[src/rtl/lsu_pkg.sv]
`default_nettype none
// ============================================================================
// Module      : lsu_pkg
// Description : Shared types and constants for the load/store front-end:
//               access-mode encoding, FSM state encoding, I/O register
//               offsets, address-region tags, plus alignment and byte-lane
//               helper functions.
// Revision    : 1.0 - initial release
// ============================================================================
package lsu_pkg;

    // Access size/extension as presented by the core's memory stage.
    typedef enum logic [2:0] {
        MODE_BYTE  = 3'd0,
        MODE_HALF  = 3'd1,
        MODE_WORD  = 3'd2,
        MODE_BYTEU = 3'd4,
        MODE_HALFU = 3'd5
    } lsu_mode_e;

    typedef enum logic [1:0] {
        ST_IDLE   = 2'd0,
        ST_ACCESS = 2'd1,
        ST_RESP   = 2'd2
    } lsu_state_e;

    typedef enum logic [2:0] {
        RGN_DMEM = 3'd0,
        RGN_LEDR = 3'd1,
        RGN_LEDG = 3'd2,
        RGN_HEX  = 3'd3,
        RGN_SW   = 3'd4,
        RGN_KEY  = 3'd5,
        RGN_NONE = 3'd6
    } lsu_region_e;

    // Register offsets inside the I/O page.
    localparam logic [31:0] c_IO_LEDR_OFF = 32'h0000_0000;
    localparam logic [31:0] c_IO_LEDG_OFF = 32'h0000_0010;
    localparam logic [31:0] c_IO_HEX_OFF  = 32'h0000_0020;
    localparam logic [31:0] c_IO_SW_OFF   = 32'h0000_0800;
    localparam logic [31:0] c_IO_KEY_OFF  = 32'h0000_0810;

    // Natural alignment check; reserved modes never pass.
    function automatic logic is_aligned(input logic [2:0] mode, input logic [1:0] lane);
        logic ok;
        case (mode)
            MODE_BYTE, MODE_BYTEU: ok = 1'b1;
            MODE_HALF, MODE_HALFU: ok = ~lane[0];
            MODE_WORD:             ok = (lane == 2'b00);
            default:               ok = 1'b0;
        endcase
        return ok;
    endfunction

    // Byte lanes touched by an access of the given size at the given lane.
    function automatic logic [3:0] lane_mask(input logic [2:0] mode, input logic [1:0] lane);
        logic [3:0] m;
        case (mode)
            MODE_BYTE, MODE_BYTEU: m = 4'b0001 << lane;
            MODE_HALF, MODE_HALFU: m = 4'b0011 << lane;
            MODE_WORD:             m = 4'b1111;
            default:               m = 4'b0000;
        endcase
        return m;
    endfunction

endpackage
`default_nettype wire

[src/rtl/lsu_ldext.sv]
`default_nettype none
// ============================================================================
// Module      : lsu_ldext
// Description : Combinational load-data formatter. Shifts the addressed byte
//               lane down to bit 0 and sign- or zero-extends per mode.
// Ports       : i_word  - 32-bit word read from the target
//               i_lane  - byte lane of the access within i_word
//               i_mode  - access mode (byte/half/word, signed/unsigned)
//               o_data  - extended load data
// Revision    : 1.0 - initial release
// ============================================================================
module lsu_ldext
    import lsu_pkg::*;
(
    input  logic [31:0] i_word,
    input  logic [1:0]  i_lane,
    input  logic [2:0]  i_mode,
    output logic [31:0] o_data
);

    logic [31:0] w_shifted;

    assign w_shifted = i_word >> {i_lane, 3'b000};

    always_comb begin
        o_data = 32'd0;
        case (i_mode)
            MODE_BYTE:  o_data = {{24{w_shifted[7]}}, w_shifted[7:0]};
            MODE_HALF:  o_data = {{16{w_shifted[15]}}, w_shifted[15:0]};
            MODE_WORD:  o_data = w_shifted;
            MODE_BYTEU: o_data = {24'd0, w_shifted[7:0]};
            MODE_HALFU: o_data = {16'd0, w_shifted[15:0]};
            default:    o_data = 32'd0;
        endcase
    end

endmodule
`default_nettype wire

[src/rtl/lsu_ctrl.sv]
`default_nettype none
// ============================================================================
// Module      : lsu_ctrl
// Description : Load/store front-end between the core memory stage and the
//               byte-addressed data memory. Three-state handshake
//               (IDLE -> ACCESS -> RESP), region decode, alignment checking,
//               LED/HEX output registers and synchronised SW/KEY inputs.
// Ports       : clk_i/rst_i           - clock, synchronous active-high reset
//               req_*                 - request handshake from the core
//               rsp_*                 - one-cycle response pulse + data/error
//               dmem_*                - data-memory port (comb. read, clocked write)
//               sw_i/key_i            - raw asynchronous switch/button inputs
//               ledr_o/ledg_o/hex_o   - memory-mapped output registers
// Revision    : 1.0 - initial release
// ============================================================================
module lsu_ctrl
    import lsu_pkg::*;
#(
    parameter logic [31:0] DMEM_BASE = 32'h0000_2000,
    parameter logic [31:0] DMEM_LAST = 32'h0000_3FFF,
    parameter logic [31:0] IO_BASE   = 32'h0000_7000
) (
    input  logic        clk_i,
    input  logic        rst_i,
    input  logic        req_valid_i,
    output logic        req_ready_o,
    input  logic        req_we_i,
    input  logic [2:0]  req_mode_i,
    input  logic [31:0] req_addr_i,
    input  logic [31:0] req_wdata_i,
    output logic        rsp_valid_o,
    output logic [31:0] rsp_rdata_o,
    output logic        rsp_err_o,
    output logic        dmem_st_en_o,
    output logic [2:0]  dmem_mode_o,
    output logic [13:0] dmem_addr_o,
    output logic [31:0] dmem_wdata_o,
    input  logic [31:0] dmem_rdata_i,
    input  logic [17:0] sw_i,
    input  logic [3:0]  key_i,
    output logic [16:0] ledr_o,
    output logic [7:0]  ledg_o,
    output logic [31:0] hex_o
);

    localparam logic [1:0] c_ST_IDLE   = ST_IDLE;
    localparam logic [1:0] c_ST_ACCESS = ST_ACCESS;
    localparam logic [1:0] c_ST_RESP   = ST_RESP;

    localparam logic [31:0] c_LEDR_ADDR = IO_BASE + c_IO_LEDR_OFF;
    localparam logic [31:0] c_LEDG_ADDR = IO_BASE + c_IO_LEDG_OFF;
    localparam logic [31:0] c_HEX_ADDR  = IO_BASE + c_IO_HEX_OFF;
    localparam logic [31:0] c_SW_ADDR   = IO_BASE + c_IO_SW_OFF;
    localparam logic [31:0] c_KEY_ADDR  = IO_BASE + c_IO_KEY_OFF;

    // ------------------------------------------------------------------
    // State and request registers
    // ------------------------------------------------------------------
    logic [1:0]  r_state;
    logic        r_we;
    logic [2:0]  r_mode;
    logic [31:0] r_addr;
    logic [31:0] r_wdata;

    logic [31:0] r_rsp_rdata;
    logic        r_rsp_err;

    logic [16:0] r_ledr;
    logic [7:0]  r_ledg;
    logic [31:0] r_hex;

    logic [17:0] r_sw_meta;
    logic [17:0] r_sw_sync;
    logic [3:0]  r_key_meta;
    logic [3:0]  r_key_sync;

    // ------------------------------------------------------------------
    // Decode of the captured request
    // ------------------------------------------------------------------
    logic [1:0]  w_lane;
    logic        w_aligned;
    logic        w_access;
    logic        w_err;
    lsu_region_e w_region;
    logic [31:0] w_io_rdata;
    logic [3:0]  w_be;
    logic [31:0] w_bitmask;
    logic [31:0] w_wdata_sh;
    logic [31:0] w_io_merged;
    logic        w_io_wr;
    logic [31:0] w_ld_word;
    logic [1:0]  w_ld_lane;
    logic [31:0] w_ld_data;

    assign w_lane    = r_addr[1:0];
    assign w_aligned = is_aligned(r_mode, w_lane);
    assign w_access  = (r_state == c_ST_ACCESS);

    // I/O registers match on the word address so sub-word accesses hit
    // any lane of the register.
    always_comb begin
        w_region = RGN_NONE;
        if ((r_addr >= DMEM_BASE) && (r_addr <= DMEM_LAST)) begin
            w_region = RGN_DMEM;
        end else if (r_addr[31:2] == c_LEDR_ADDR[31:2]) begin
            w_region = RGN_LEDR;
        end else if (r_addr[31:2] == c_LEDG_ADDR[31:2]) begin
            w_region = RGN_LEDG;
        end else if (r_addr[31:2] == c_HEX_ADDR[31:2]) begin
            w_region = RGN_HEX;
        end else if (r_addr[31:2] == c_SW_ADDR[31:2]) begin
            w_region = RGN_SW;
        end else if (r_addr[31:2] == c_KEY_ADDR[31:2]) begin
            w_region = RGN_KEY;
        end
    end

    always_comb begin
        w_io_rdata = 32'd0;
        case (w_region)
            RGN_LEDR: w_io_rdata = {15'd0, r_ledr};
            RGN_LEDG: w_io_rdata = {24'd0, r_ledg};
            RGN_HEX:  w_io_rdata = r_hex;
            RGN_SW:   w_io_rdata = {14'd0, r_sw_sync};
            RGN_KEY:  w_io_rdata = {28'd0, r_key_sync};
            default:  w_io_rdata = 32'd0;
        endcase
    end

    assign w_err = ~w_aligned | (w_region == RGN_NONE);

    // Sub-word store merge: move LSB-aligned store data up to its lane and
    // replace only the enabled bytes of the current register value.
    assign w_be       = lane_mask(r_mode, w_lane);
    assign w_wdata_sh = r_wdata << {w_lane, 3'b000};

    genvar gi;
    generate
        for (gi = 0; gi < 4; gi++) begin : g_lane_mask
            assign w_bitmask[8*gi +: 8] = {8{w_be[gi]}};
        end
    endgenerate

    assign w_io_merged = (w_io_rdata & ~w_bitmask) | (w_wdata_sh & w_bitmask);
    assign w_io_wr     = w_access & r_we & w_aligned;

    // Data memory already returns the addressed lane at bit 0; I/O words
    // still need the lane shift.
    assign w_ld_word = (w_region == RGN_DMEM) ? dmem_rdata_i : w_io_rdata;
    assign w_ld_lane = (w_region == RGN_DMEM) ? 2'b00 : w_lane;

    lsu_ldext u_ldext (
        .i_word (w_ld_word),
        .i_lane (w_ld_lane),
        .i_mode (r_mode),
        .o_data (w_ld_data)
    );

    // ------------------------------------------------------------------
    // FSM and request capture
    // ------------------------------------------------------------------
    always_ff @(posedge clk_i) begin
        if (rst_i) begin
            r_state <= c_ST_IDLE;
            r_we    <= 1'b0;
            r_mode  <= 3'd0;
            r_addr  <= 32'd0;
            r_wdata <= 32'd0;
        end else begin
            case (r_state)
                c_ST_IDLE: begin
                    if (req_valid_i) begin
                        r_we    <= req_we_i;
                        r_mode  <= req_mode_i;
                        r_addr  <= req_addr_i;
                        r_wdata <= req_wdata_i;
                        r_state <= c_ST_ACCESS;
                    end
                end
                c_ST_ACCESS: r_state <= c_ST_RESP;
                c_ST_RESP:   r_state <= c_ST_IDLE;
                default:     r_state <= c_ST_IDLE;
            endcase
        end
    end

    // Response payload is latched at the end of ACCESS and presented in RESP.
    always_ff @(posedge clk_i) begin
        if (rst_i) begin
            r_rsp_rdata <= 32'd0;
            r_rsp_err   <= 1'b0;
        end else if (w_access) begin
            r_rsp_err   <= w_err;
            r_rsp_rdata <= (!r_we && !w_err) ? w_ld_data : 32'd0;
        end
    end

    // ------------------------------------------------------------------
    // Memory-mapped output registers
    // ------------------------------------------------------------------
    always_ff @(posedge clk_i) begin
        if (rst_i) begin
            r_ledr <= 17'd0;
            r_ledg <= 8'd0;
            r_hex  <= 32'd0;
        end else if (w_io_wr) begin
            case (w_region)
                RGN_LEDR: r_ledr <= w_io_merged[16:0];
                RGN_LEDG: r_ledg <= w_io_merged[7:0];
                RGN_HEX:  r_hex  <= w_io_merged;
                default:  ;
            endcase
        end
    end

    // ------------------------------------------------------------------
    // Two-flop synchronisers for the asynchronous board inputs
    // ------------------------------------------------------------------
    always_ff @(posedge clk_i) begin
        if (rst_i) begin
            r_sw_meta  <= 18'd0;
            r_sw_sync  <= 18'd0;
            r_key_meta <= 4'd0;
            r_key_sync <= 4'd0;
        end else begin
            r_sw_meta  <= sw_i;
            r_sw_sync  <= r_sw_meta;
            r_key_meta <= key_i;
            r_key_sync <= r_key_meta;
        end
    end

    // ------------------------------------------------------------------
    // Outputs
    // ------------------------------------------------------------------
    assign req_ready_o  = (r_state == c_ST_IDLE);
    assign rsp_valid_o  = (r_state == c_ST_RESP);
    assign rsp_rdata_o  = r_rsp_rdata;
    assign rsp_err_o    = r_rsp_err;

    // Gated by reset so a store aborted during ACCESS never reaches memory.
    assign dmem_st_en_o = w_access & r_we & w_aligned & (w_region == RGN_DMEM) & ~rst_i;
    assign dmem_mode_o  = {1'b0, r_mode[1:0]};
    assign dmem_addr_o  = r_addr[13:0];
    assign dmem_wdata_o = r_wdata;

    assign ledr_o = r_ledr;
    assign ledg_o = r_ledg;
    assign hex_o  = r_hex;

endmodule
`default_nettype wire

[config.mk]
export PLATFORM = asap7
export DESIGN_NAME = lsu_ctrl
export DESIGN_NICKNAME = d
export VERILOG_FILES = /design/src/rtl/lsu_pkg.sv /design/src/rtl/lsu_ldext.sv /design/src/rtl/lsu_ctrl.sv
export SDC_FILE = /design/constraint.sdc
export NUM_CORES = 1
export LEC_CHECK = 0
export ABC_AREA = 1
export BUFFER_PORTS_ARGS = -buffer_cell BUFx2_ASAP7_75t_R
export CORE_ASPECT_RATIO = 1.75
export CORE_MARGIN = 0.75
export CORE_UTILIZATION = 40
export CORNER = TC
export CTS_CLUSTER_SIZE = 12
export DETAILED_ROUTE_END_ITERATION = 12
export PLACE_DENSITY_LB_ADDON = 0.15
export SYNTH_ARGS = -nofsm -noshare
export SYNTH_HDL_FRONTEND = slang
export SYNTH_HIERARCHICAL = 1
export SYNTH_MINIMUM_KEEP_SIZE = 0
export SYNTH_SLANG_ARGS = --single-unit
[constraint.sdc]
# times in ps, capacitances in fF
create_clock -name clk_i -period 550 [get_ports clk_i]
set_input_delay 82.5 -clock clk_i [delete_from_list [all_inputs] [get_ports clk_i]]
set_output_delay 82.5 -clock clk_i [all_outputs]
set_load 0.5 [all_outputs]
==> flow_metrics.env, run 1 <==
export IMPL_die_w_um=17.65
export IMPL_vias=13310
export IMPL_rr_startpoint="r_addr[22]$_SDFFE_PP0P_"
export IMPL_p_leak_nw=189.3
export IMPL_grt_busiest_layer="M3"
export IMPL_design_area_um2=208.2
export IMPL_reg2regPathDepth=12
export IMPL_antenna_cells=0
export IMPL_worstMarginPinSlew_ps=219.7
export IMPL_ir_drop_mv=2.992
export IMPL_grtUsagem2_pct=22.90
export IMPL_portBuffers=265
export IMPL_synth_cell_area_um2=182.5
export IMPL_antenna_left=0
export IMPL_synth_main_ff_cell="DFFHQNx1"
export IMPL_start_util_pct=40.38
export IMPL_cp_cell_sequence="NAND2x2 -> NOR2x1 -> NAND2x2 -> NOR2x2 -> NAND2x2 -> NOR2x2 -> BUFx3 -> AND2x4 -> INVx2 -> BUFx6f -> AO21x1 -> AOI21x1"
export IMPL_post_dp_cell_area_um2=200.5
export IMPL_drv_cap=0
export IMPL_seq_area_frac_synth_pct=32.60
export IMPL_cts_setup_buffers=0
export IMPL_cp_endpoint="hex_o[6]$_SDFFE_PP0P_"
export IMPL_root_buffer="BUFx8"
export IMPL_grt_max_degree=124
export IMPL_drtIter0Drc=223
export IMPL_drc=0
export IMPL_fin_cells=1881
export IMPL_drv_slew=0
export IMPL_end_kind="flip-flop"
export IMPL_dieArea_um2=525.0
export IMPL_start_kind="flip-flop"
export IMPL_cts_resized=0
export IMPL_status="finished clean"
export IMPL_rows=104
export IMPL_clk_pin_slew_ps=12
export IMPL_ys_async_sr_fraction_pct=0
export IMPL_relSlewSlack_pct=31.35
export IMPL_yosysUniqueCellTypes=34
export IMPL_min_period_over_period_pct=91.56
export IMPL_hp_class="primary input to flip-flop"
export IMPL_critical_path_most_common_cell="NAND2x2"
export IMPL_path_class="flip-flop to flip-flop"
export IMPL_dp_cells=1850
export IMPL_cp_slowest_cell="DFFHQNx1"
export IMPL_layout_min_cycle_time_ps=503.6
export IMPL_drive_above_1_share_pct=33.77
export IMPL_vias_per_cell=7.078
export IMPL_fmax_mhz=1986
export IMPL_final_core_util_pct=46.08
export IMPL_clockBufferDepth=3
export IMPL_finish_net_count=1791
export IMPL_coreArea_um2=451.9
export IMPL_cp_required_ps=623
export IMPL_finalSetupTns_ps=0
export IMPL_rrSetupSlack_ps=46
export IMPL_overflow=0
export IMPL_skew_ps=10.80
export IMPL_cts_tree="built"
export IMPL_htree_levels=1
export IMPL_setup_violations=0
export IMPL_grtUsageTotal_pct=11.15
export IMPL_regToRegEndpoint="hex_o[6]$_SDFFE_PP0P_"
export IMPL_finalHoldViolCount=0
export IMPL_clock_sinks=204
export IMPL_startpoint="r_addr[22]$_SDFFE_PP0P_"
export IMPL_slowest_delay_ps=70
export IMPL_yosys_warnings=33
export IMPL_cts_inserted_buffers=20
export IMPL_die_y_um=29.75
export IMPL_drt_total_wl_um=4909
export IMPL_crit_arrival_ps=577
export IMPL_wl_per_cell_um=2.610
export IMPL_min_path_cells=2
export IMPL_grt_pass1_wl_um=7180
export IMPL_dp_final_hpwl_um=3877
export IMPL_drt_first_pass_iters=4
export IMPL_synthCells=1470
export IMPL_gp_congestion=0.6122
export IMPL_synth_seq_cells=204
export IMPL_grt_pass1_vias=12410
export IMPL_avgSynthCellArea_um2=0.1241
export IMPL_power_density_nw_per_um2=5326
export IMPL_grt_use_m3_pct=24.95
export IMPL_rsz0062_at_grt="false"
export IMPL_clk_latency_ps=90
export IMPL_use_m4_pct=3.129
export IMPL_area_delta_synth_final_pct=14.12
export IMPL_hold_buffers=0
export IMPL_cp_max_fo=24
export IMPL_syn_nets=1595
export IMPL_io_pins=267
export IMPL_whs_ps=13.43
Yosys cell counts (14+ instances only):
master | number | area share, %
AO32x1 | 16 | 1.0
NOR2x1 | 96 | 4.6
NAND2x2 | 14 | 1.1
AND2x2 | 41 | 2.0
BUFx2 | 86 | 3.4
NAND3x1 | 80 | 7.0
BUFx3 | 16 | 0.77
AOI21x1 | 169 | 11
AOI22x1 | 19 | 1.5
NAND2x1 | 126 | 6.0
INVx1 | 189 | 4.5
NOR3x1 | 17 | 1.5
OA21x2 | 154 | 8.6
AO21x1 | 96 | 4.6
OAI21x1 | 41 | 2.6
OR3x1 | 23 | 1.1
DFFHQNx1 | 204 | 33
AND3x1 | 23 | 1.1
cell usage in the layout, fill, tap and decap left out, drive strengths merged, types with 23 or more instances in the layout:
| master | instances |
|---|---|
| BUF | 318 |
| DFFHQN | 204 |
| INV | 202 |
| AOI21 | 169 |
| OA21 | 154 |
| NAND2 | 140 |
| NOR2 | 104 |
| AO21 | 96 |
| NAND3 | 90 |
| AND2 | 43 |
| OAI21 | 41 |
| AND3 | 23 |
| OR3 | 23 |
through the flow:
| stage | setup slack, ps | power [mW] |
|---|---|---|
| final | 46.41 | 1.109 |
| after detailed placement | 61.69 | 0.6939 |
| after floorplan | 63.63 | 0.6538 |
| after global routing | 32.30 | 1.140 |
| after global placement | 67.16 | 0.6931 |
| after CTS | 53.53 | 1.115 |
layer usage:
layer  routed length (um)  part of all wire [%]  vias up
M1                      -                     -     5199
M2                   1711                    35     7280
M3                   2619                    53      686
M4                    416                   8.5      148
M5                    161                   3.3        0
M6                      0                     0        0
M7                      0                     0        -
cell type report:
type                    count  area, um^2
multi-input cells         948       104.1
fillers                  2448       243.6
inverters                 202       9.127
repair buffers            289       22.50
well taps                 208       6.065
clock buffers              29       6.882
flip-flops and latches    204       59.50
tie cells                   1     0.04374
report_power, final:
group | internal [mW] | switching [mW]
Sequential | 0.463 | 0.0135
Clock | 0.255 | 0.170
Combinational | 0.0827 | 0.125
Total | 0.801 | 0.308
state kept, by name, indices dropped and copies added, names as in the netlist, 2 cells and up:
| register | count |
|---|---|
| r_state | 2 |
| ledr_o | 17 |
| r_sw_sync | 18 |
| hex_o | 32 |
| ledg_o | 8 |
| rsp_rdata_o | 32 |
| dmem_wdata_o | 32 |
| r_key_meta | 4 |
| r_sw_meta | 18 |
| r_addr | 32 |
| r_mode | 3 |
| r_key_sync | 4 |
critical path, delay by kind of cell, from the launching register on:
kind            cells  cell delay, ps
flops               1              70
buf+inv             3             156
simple gates        7             206
compound gates      2              35
worst min path at each step:
stage                            startpoint                      end
global route                    req_valid_i  r_state[0]$_SDFFE_PP0P_
global placement    r_sw_meta[7]$_SDFF_PP0_  r_sw_sync[7]$_SDFF_PP0_
finish                          req_valid_i  r_state[0]$_SDFFE_PP0P_
CTS                                 sw_i[6]  r_sw_meta[6]$_SDFF_PP0_
floorplan           r_sw_meta[7]$_SDFF_PP0_  r_sw_sync[7]$_SDFF_PP0_
detailed placement  r_sw_meta[7]$_SDFF_PP0_  r_sw_sync[7]$_SDFF_PP0_
kinds of logic (layout without fill, tap and decap cells):
group,Yosys count,in the layout,synth area share [%]
and+or+nand+nor,450,450,27.62
other,1,1,0.02397
AOI/OAI and AO/OA,498,498,29.44
DFF,204,204,32.60
buffers and inverters,317,520,10.32
No activity file was read; power rests on OpenSTA's default activity.
==> run 2: changes to the inputs <==
--- a/config.mk
+++ b/config.mk
@@ -9,7 +9,7 @@
 export BUFFER_PORTS_ARGS = -buffer_cell BUFx2_ASAP7_75t_R
 export CORE_ASPECT_RATIO = 1.75
 export CORE_MARGIN = 0.75
-export CORE_UTILIZATION = 40
+export CORE_UTILIZATION = 45
 export CORNER = TC
 export CTS_CLUSTER_SIZE = 12
 export DETAILED_ROUTE_END_ITERATION = 12
==> run 2 against run 1 <==
  * Non-clock buffer count rose by 4
  * Power rose by 0.16%
  * Combinational power barely moved
  * Fmax barely moved
  * Clock power barely moved
  * Cell count fell by 0.43%
  * Via count fell by 1.1%
  * Sequential power barely moved
  * First-iteration DRC count rose by 5.8%
  * Worst setup slack got worse by 0.18 ps
  * Critical path depth rose by 3
==> flow_metrics.env, run 2 (synthesis gave the netlist of run 1 again) <==
export IMPL_status="finished clean"
export IMPL_die_y_um=28.14
export IMPL_worstMarginPinSlew_ps=246.6
export IMPL_grt_max_degree=124
export IMPL_hold_buffers=0
export IMPL_ir_drop_mv=2.742
export IMPL_clockBufferDepth=3
export IMPL_layout_area_seq_um2=59.50
export IMPL_setup_violations=0
export IMPL_multiInputGateArea_um2=104.2
export IMPL_start_util_pct=45.45
export IMPL_cp_endpoint="rsp_rdata_o[26]$_SDFFE_PP0P_"
export IMPL_final_common_cell="BUFx2"
export IMPL_die_w_um=16.72
export IMPL_dp_cells=1842
export IMPL_drc=0
export IMPL_skew_ps=9.180
export IMPL_finalHoldViolCount=0
export IMPL_drt_total_wl_um=4757
export IMPL_vias_per_cell=7.032
export IMPL_fmax_mhz=1985
export IMPL_start_kind="flip-flop"
export IMPL_grtUsageTotal_pct=12.03
export IMPL_end_kind="flip-flop"
export IMPL_whs_ps=14.47
export IMPL_finalSetupTns_ps=0
export IMPL_antenna_cells=0
export IMPL_regToRegEndpoint="rsp_rdata_o[26]$_SDFFE_PP0P_"
export IMPL_grt_pass1_vias=12420
export IMPL_cp_required_ps=616
export IMPL_total_power_mw=1.111
export IMPL_drv_slew=0
export IMPL_drv_cap=0
export IMPL_power_density_nw_per_um2=5338
export IMPL_finish_net_count=1795
export IMPL_area_delta_synth_final_pct=14.05
export IMPL_crit_arrival_ps=570
export IMPL_drt_first_pass_iters=4
export IMPL_clk_pin_slew_ps=12
export IMPL_rr_startpoint="r_addr[22]$_SDFFE_PP0P_"
export IMPL_fin_cells=1873
export IMPL_relSlewSlack_pct=22.93
export IMPL_cts_inserted_buffers=20
export IMPL_rrSetupSlack_ps=46
export IMPL_fill_cells=2255
export IMPL_rsz0062_at_grt="false"
export IMPL_root_buffer="BUFx8"
export IMPL_rows=98
export IMPL_antenna_left=0
export IMPL_hp_class="primary input to flip-flop"
export IMPL_drtIter0Drc=236
export IMPL_htree_levels=1
export IMPL_reg2regPathDepth=15
export IMPL_coreArea_um2=401.5
export IMPL_final_cell_mix="BUFx2 (272), DFFHQNx1 (203), INVx1 (187)"
export IMPL_clk_latency_ps=89
export IMPL_dieArea_um2=470.5
export IMPL_p_leak_nw=189.5
export IMPL_cp_max_fo=27
export IMPL_startpoint="r_addr[22]$_SDFFE_PP0P_"
export IMPL_wl_per_cell_um=2.540
export IMPL_dp_final_hpwl_um=3771
export IMPL_cts_tree="built"
export IMPL_path_class="flip-flop to flip-flop"
export IMPL_vias=13170
export IMPL_gp_congestion=0.6385
export IMPL_final_core_util_pct=51.83
export IMPL_min_period_over_period_pct=91.59
export IMPL_grt_pass1_wl_um=7039
export IMPL_drive_above_1_share_pct=33.99
export IMPL_io_pins=267
export IMPL_layout_min_cycle_time_ps=503.8
export IMPL_overflow=0
export IMPL_portBuffers=265
export IMPL_clock_sinks=204
-- run 2: changes by cell type in the layout (fill, tap and decap cells not counted) --
| cell | previous run | this run |
|---|---|---|
| NOR2x2 | 8 | 9 |
| NOR2x1 | 96 | 95 |
| BUFx6f | 6 | 3 |
| BUFx3 | 16 | 23 |
-- run 2: metrics by stage --
stage | area [um^2] | setup slack, ps
2_1_floorplan | 182.5 | 63.63
3_3_place_gp | 200.3 | 44.88
3_5_place_dp | 200.3 | 36.41
4_1_cts | 207.2 | 21.57
5_1_grt | 208.1 | 21.86
6_report | 208.1 | 46.23
-- run 2: power breakdown --
part | leakage (nW) | switching, mW | internal, mW | total [mW]
registers | 45.5 | 0.0135 | 0.463 | 0.476
clock network | 10.5 | 0.171 | 0.255 | 0.426
logic | 133 | 0.124 | 0.0839 | 0.208
total | 189 | 0.309 | 0.802 | 1.11
-- run 2: critical path, stage by stage (launching register included) --
cell	delay, ps
DFFHQNx1	71
NAND2x2	17
NOR2x1	19
NAND2x2	15
NOR2x2	25
AND3x1	43
BUFx3	48
NOR2x2	37
INVx4	40
OAI21x1	21
NOR2x1	20
OAI21x1	12
BUFx3	40
NAND3x1	32
NAND3x1	15
AOI21x1	16
-- run 2: layout make-up --
| class | instances | area share (%) |
|---|---|---|
| clock buffer | 29 | 3.307 |
| inverter | 202 | 4.386 |
| multi-input combinational | 948 | 50.06 |
| sequential | 204 | 28.59 |
| tap | 196 | 2.746 |
| tie | 1 | 0.02102 |
| timing repair buffer | 293 | 10.89 |
-- run 2: metal layers --
metal | part of all wire [%] | routed length [um] | global-route usage (%) | up-vias
M6 | 0 | 0 | 0 | 0
M5 | 5.4 | 257 | 4.450 | 0
M3 | 52 | 2478 | 26.76 | 732
M7 | 0 | 0 | 0 | -
M2 | 34 | 1621 | 23.31 | 7048
M4 | 8.4 | 400 | 3.694 | 183
M1 | - | - | - | 5207
-- run 2: worst min-delay path by stage --
stage / to / depth (start not counted) / slack (ps) / startpoint
after global placement: r_sw_sync[7]$_SDFF_PP0_ / 1 / 46 / r_sw_meta[7]$_SDFF_PP0_
after detailed placement: r_sw_sync[7]$_SDFF_PP0_ / 1 / 46 / r_sw_meta[7]$_SDFF_PP0_
final: r_key_meta[3]$_SDFF_PP0_ / 2 / 14 / key_i[3]
after floorplan: r_sw_sync[7]$_SDFF_PP0_ / 1 / 45 / r_sw_meta[7]$_SDFF_PP0_
after global routing: r_sw_meta[11]$_SDFF_PP0_ / 2 / 9 / sw_i[11]
after CTS: r_key_meta[2]$_SDFF_PP0_ / 2 / 11 / key_i[2]
-- run 2: timing repair --
action | 4_1_cts | 5_1_grt
endpoints found under the setup margin | 0 | 4
hold endpoints to repair | 0 | 0
resized for setup | 0 | 1
setup buffers | 0 | 0
==> run 3: changes to the inputs <==
--- a/config.mk
+++ b/config.mk
@@ -7,9 +7,11 @@
 export LEC_CHECK = 0
 export ABC_AREA = 1
 export BUFFER_PORTS_ARGS = -buffer_cell BUFx2_ASAP7_75t_R
+export CELL_PAD_IN_SITES_DETAIL_PLACEMENT = 1
+export CELL_PAD_IN_SITES_GLOBAL_PLACEMENT = 1
 export CORE_ASPECT_RATIO = 1.75
 export CORE_MARGIN = 0.75
-export CORE_UTILIZATION = 45
+export CORE_UTILIZATION = 44
 export CORNER = TC
 export CTS_CLUSTER_SIZE = 12
 export DETAILED_ROUTE_END_ITERATION = 12
==> run 3 against run 2 <==
  * Critical path type unchanged
  * Count of clock-buffer cells in the layout unchanged
  * Sequential share of layout area grew 0.12 points
  * Worst hold slack worse by 1.5 ps
  * Cell count fell by 0.11%
  * Non-clock buffer count shrank 4
  * The run now ends with max-slew violations unresolved
  * Fmax is 3.1% lower
  * Die area up 2.1%
  * Sequential cell count did not move
  * Worst setup slack worse by 16 ps
  * Register-to-register slack got worse by 16 ps
==> flow_metrics.env, run 3 (synthesis gave the netlist of run 1 again) <==
export IMPL_fin_cells=1871
export IMPL_cp_slowest_cell="AND3x1"
export IMPL_drv_slew=91
export IMPL_drv_cap=0
export IMPL_status="complete, but fails checks"
export IMPL_wl_m4_um=396
export IMPL_dp_cells=1842
export IMPL_crit_arrival_ps=585
export IMPL_slowest_delay_ps=100
export IMPL_root_buffer="BUFx8"
export IMPL_drive_above_1_share_pct=33.77
export IMPL_finish_net_count=1791
export IMPL_cp_max_fo=17
export IMPL_cp_required_ps=615
export IMPL_use_m4_pct=3.447
export IMPL_end_kind="flip-flop"
export IMPL_ir_drop_mv=3.116
export IMPL_setup_violations=0
export IMPL_overflow=0
export IMPL_path_class="flip-flop to flip-flop"
export IMPL_clk_latency_ps=89
export IMPL_antenna_left=0
export IMPL_cts_inserted_buffers=20
export IMPL_clockBufferDepth=3
export IMPL_grt_max_degree=124
export IMPL_vias=13270
export IMPL_wl_m2_um=1699
export IMPL_io_pins=267
export IMPL_grt_pass1_vias=13040
export IMPL_final_cell_mix="BUFx2 (272), DFFHQNx1 (203), INVx1 (187)"
export IMPL_finalHoldViolCount=0
export IMPL_worstMarginPinSlew_ps=503.7
export IMPL_portBuffers=265
export IMPL_whs_ps=13.01
export IMPL_drc=0
export IMPL_skew_ps=9.077
export IMPL_hold_buffers=0
export IMPL_grtUsagem2_pct=24.46
export IMPL_gp_congestion=0.6158
export IMPL_start_util_pct=44.51
export IMPL_cts_setup_buffers=0
export IMPL_grtUsageTotal_pct=12.50
export IMPL_layout_min_cycle_time_ps=520.1
export IMPL_drt_total_wl_um=4972
export IMPL_violations="max-slew violations"
export IMPL_hp_class="primary input to flip-flop"
export IMPL_coreArea_um2=409.9
export IMPL_finalSetupTns_ps=0
export IMPL_grt_pass1_wl_um=7374
export IMPL_clock_sinks=204
export IMPL_drtIter0Drc=219
export IMPL_htree_levels=1
export IMPL_final_core_util_pct=50.55
export IMPL_dieArea_um2=480.4
export IMPL_cp_cell_sequence="NAND2x2 -> NOR2x1 -> NAND2x2 -> NOR2x2 -> AND3x1 -> NOR2x1 -> INVx4 -> AND3x1 -> NAND2x1 -> NAND3x1 -> NAND3x1 -> AOI21x1"
export IMPL_clk_pin_slew_ps=13
export IMPL_rsz0062_at_grt="false"
export IMPL_min_period_over_period_pct=94.56
export IMPL_power_density_nw_per_um2=5368
export IMPL_dp_final_hpwl_um=3947
export IMPL_post_dp_cell_area_um2=200.4
export IMPL_die_y_um=28.44
export IMPL_vias_per_cell=7.094
export IMPL_fmax_mhz=1923
export IMPL_die_w_um=16.89
export IMPL_cts_tree="built"
export IMPL_cts_resized=0
export IMPL_area_delta_synth_final_pct=13.58
export IMPL_wl_m3_um=2651
export IMPL_antenna_cells=0
export IMPL_rows=99
export IMPL_grt_use_m3_pct=28.60
export IMPL_design_area_um2=207.2
export IMPL_relSlewSlack_pct=-57.42
export IMPL_final_common_cell="BUFx2"
export IMPL_p_leak_nw=188.0
export IMPL_drt_first_pass_iters=4
export IMPL_grt_busiest_layer="M3"
export IMPL_wl_per_cell_um=2.657
export IMPL_start_kind="flip-flop"
[run 3: changes by cell type in the layout (fill, tap and decap cells not counted), sizes merged]
cell and delta:
BUF -4
[run 3: layout make-up]
type,count,area (um^2)
inverters,202,9.127
fillers,2881,202.7
flip-flops and latches,204,59.50
well taps,198,5.774
clock buffers,29,6.882
multi-input cells,948,104.1
tie cells,1,0.04374
repair buffers,289,21.80
[run 3: stage by stage]
step | total power [mW] | worst slack [ps]
2_1_floorplan | 0.6538 | 63.63
3_3_place_gp | 0.6940 | 51.57
3_5_place_dp | 0.6955 | 42.45
4_1_cts | 1.116 | 29.49
5_1_grt | 1.140 | 13.13
6_report | 1.112 | 29.94
[run 3: worst paths after layout]
check / to / from / slack, ps / cells past startpoint
setup / recovery: rsp_rdata_o[30]$_SDFFE_PP0P_ / r_addr[22]$_SDFFE_PP0P_ / 30 / 12
setup reg to reg: rsp_rdata_o[30]$_SDFFE_PP0P_ / r_addr[22]$_SDFFE_PP0P_ / 30 / 12
hold / removal: r_sw_meta[12]$_SDFF_PP0_ / sw_i[12] / 13 / 2
hold reg to reg: r_sw_sync[15]$_SDFF_PP0_ / r_sw_meta[15]$_SDFF_PP0_ / 44 / 1
[run 3: power breakdown]
part | internal, mW | switching, mW | leakage, nW
registers | 0.463 | 0.0143 | 45.5
logic | 0.0823 | 0.125 | 132
clock network | 0.255 | 0.173 | 10.5
total | 0.800 | 0.312 | 188
[run 3: worst max-delay path: cells and delay by family (launching register included)]
kind	cells	cell delay [ps]
buffers and inverters	1	53
flip-flops	1	71
AO/OA/AOI/OAI	1	17
AND/OR/NAND/NOR	10	345
[run 3: per-layer routing]
metal / share of wire (%) / vias up
M7: 0.36 / -
M6: 0 / 4
M5: 4.2 / 4
M4: 8.0 / 158
M3: 53 / 655
M2: 34 / 7251
M1: - / 5201
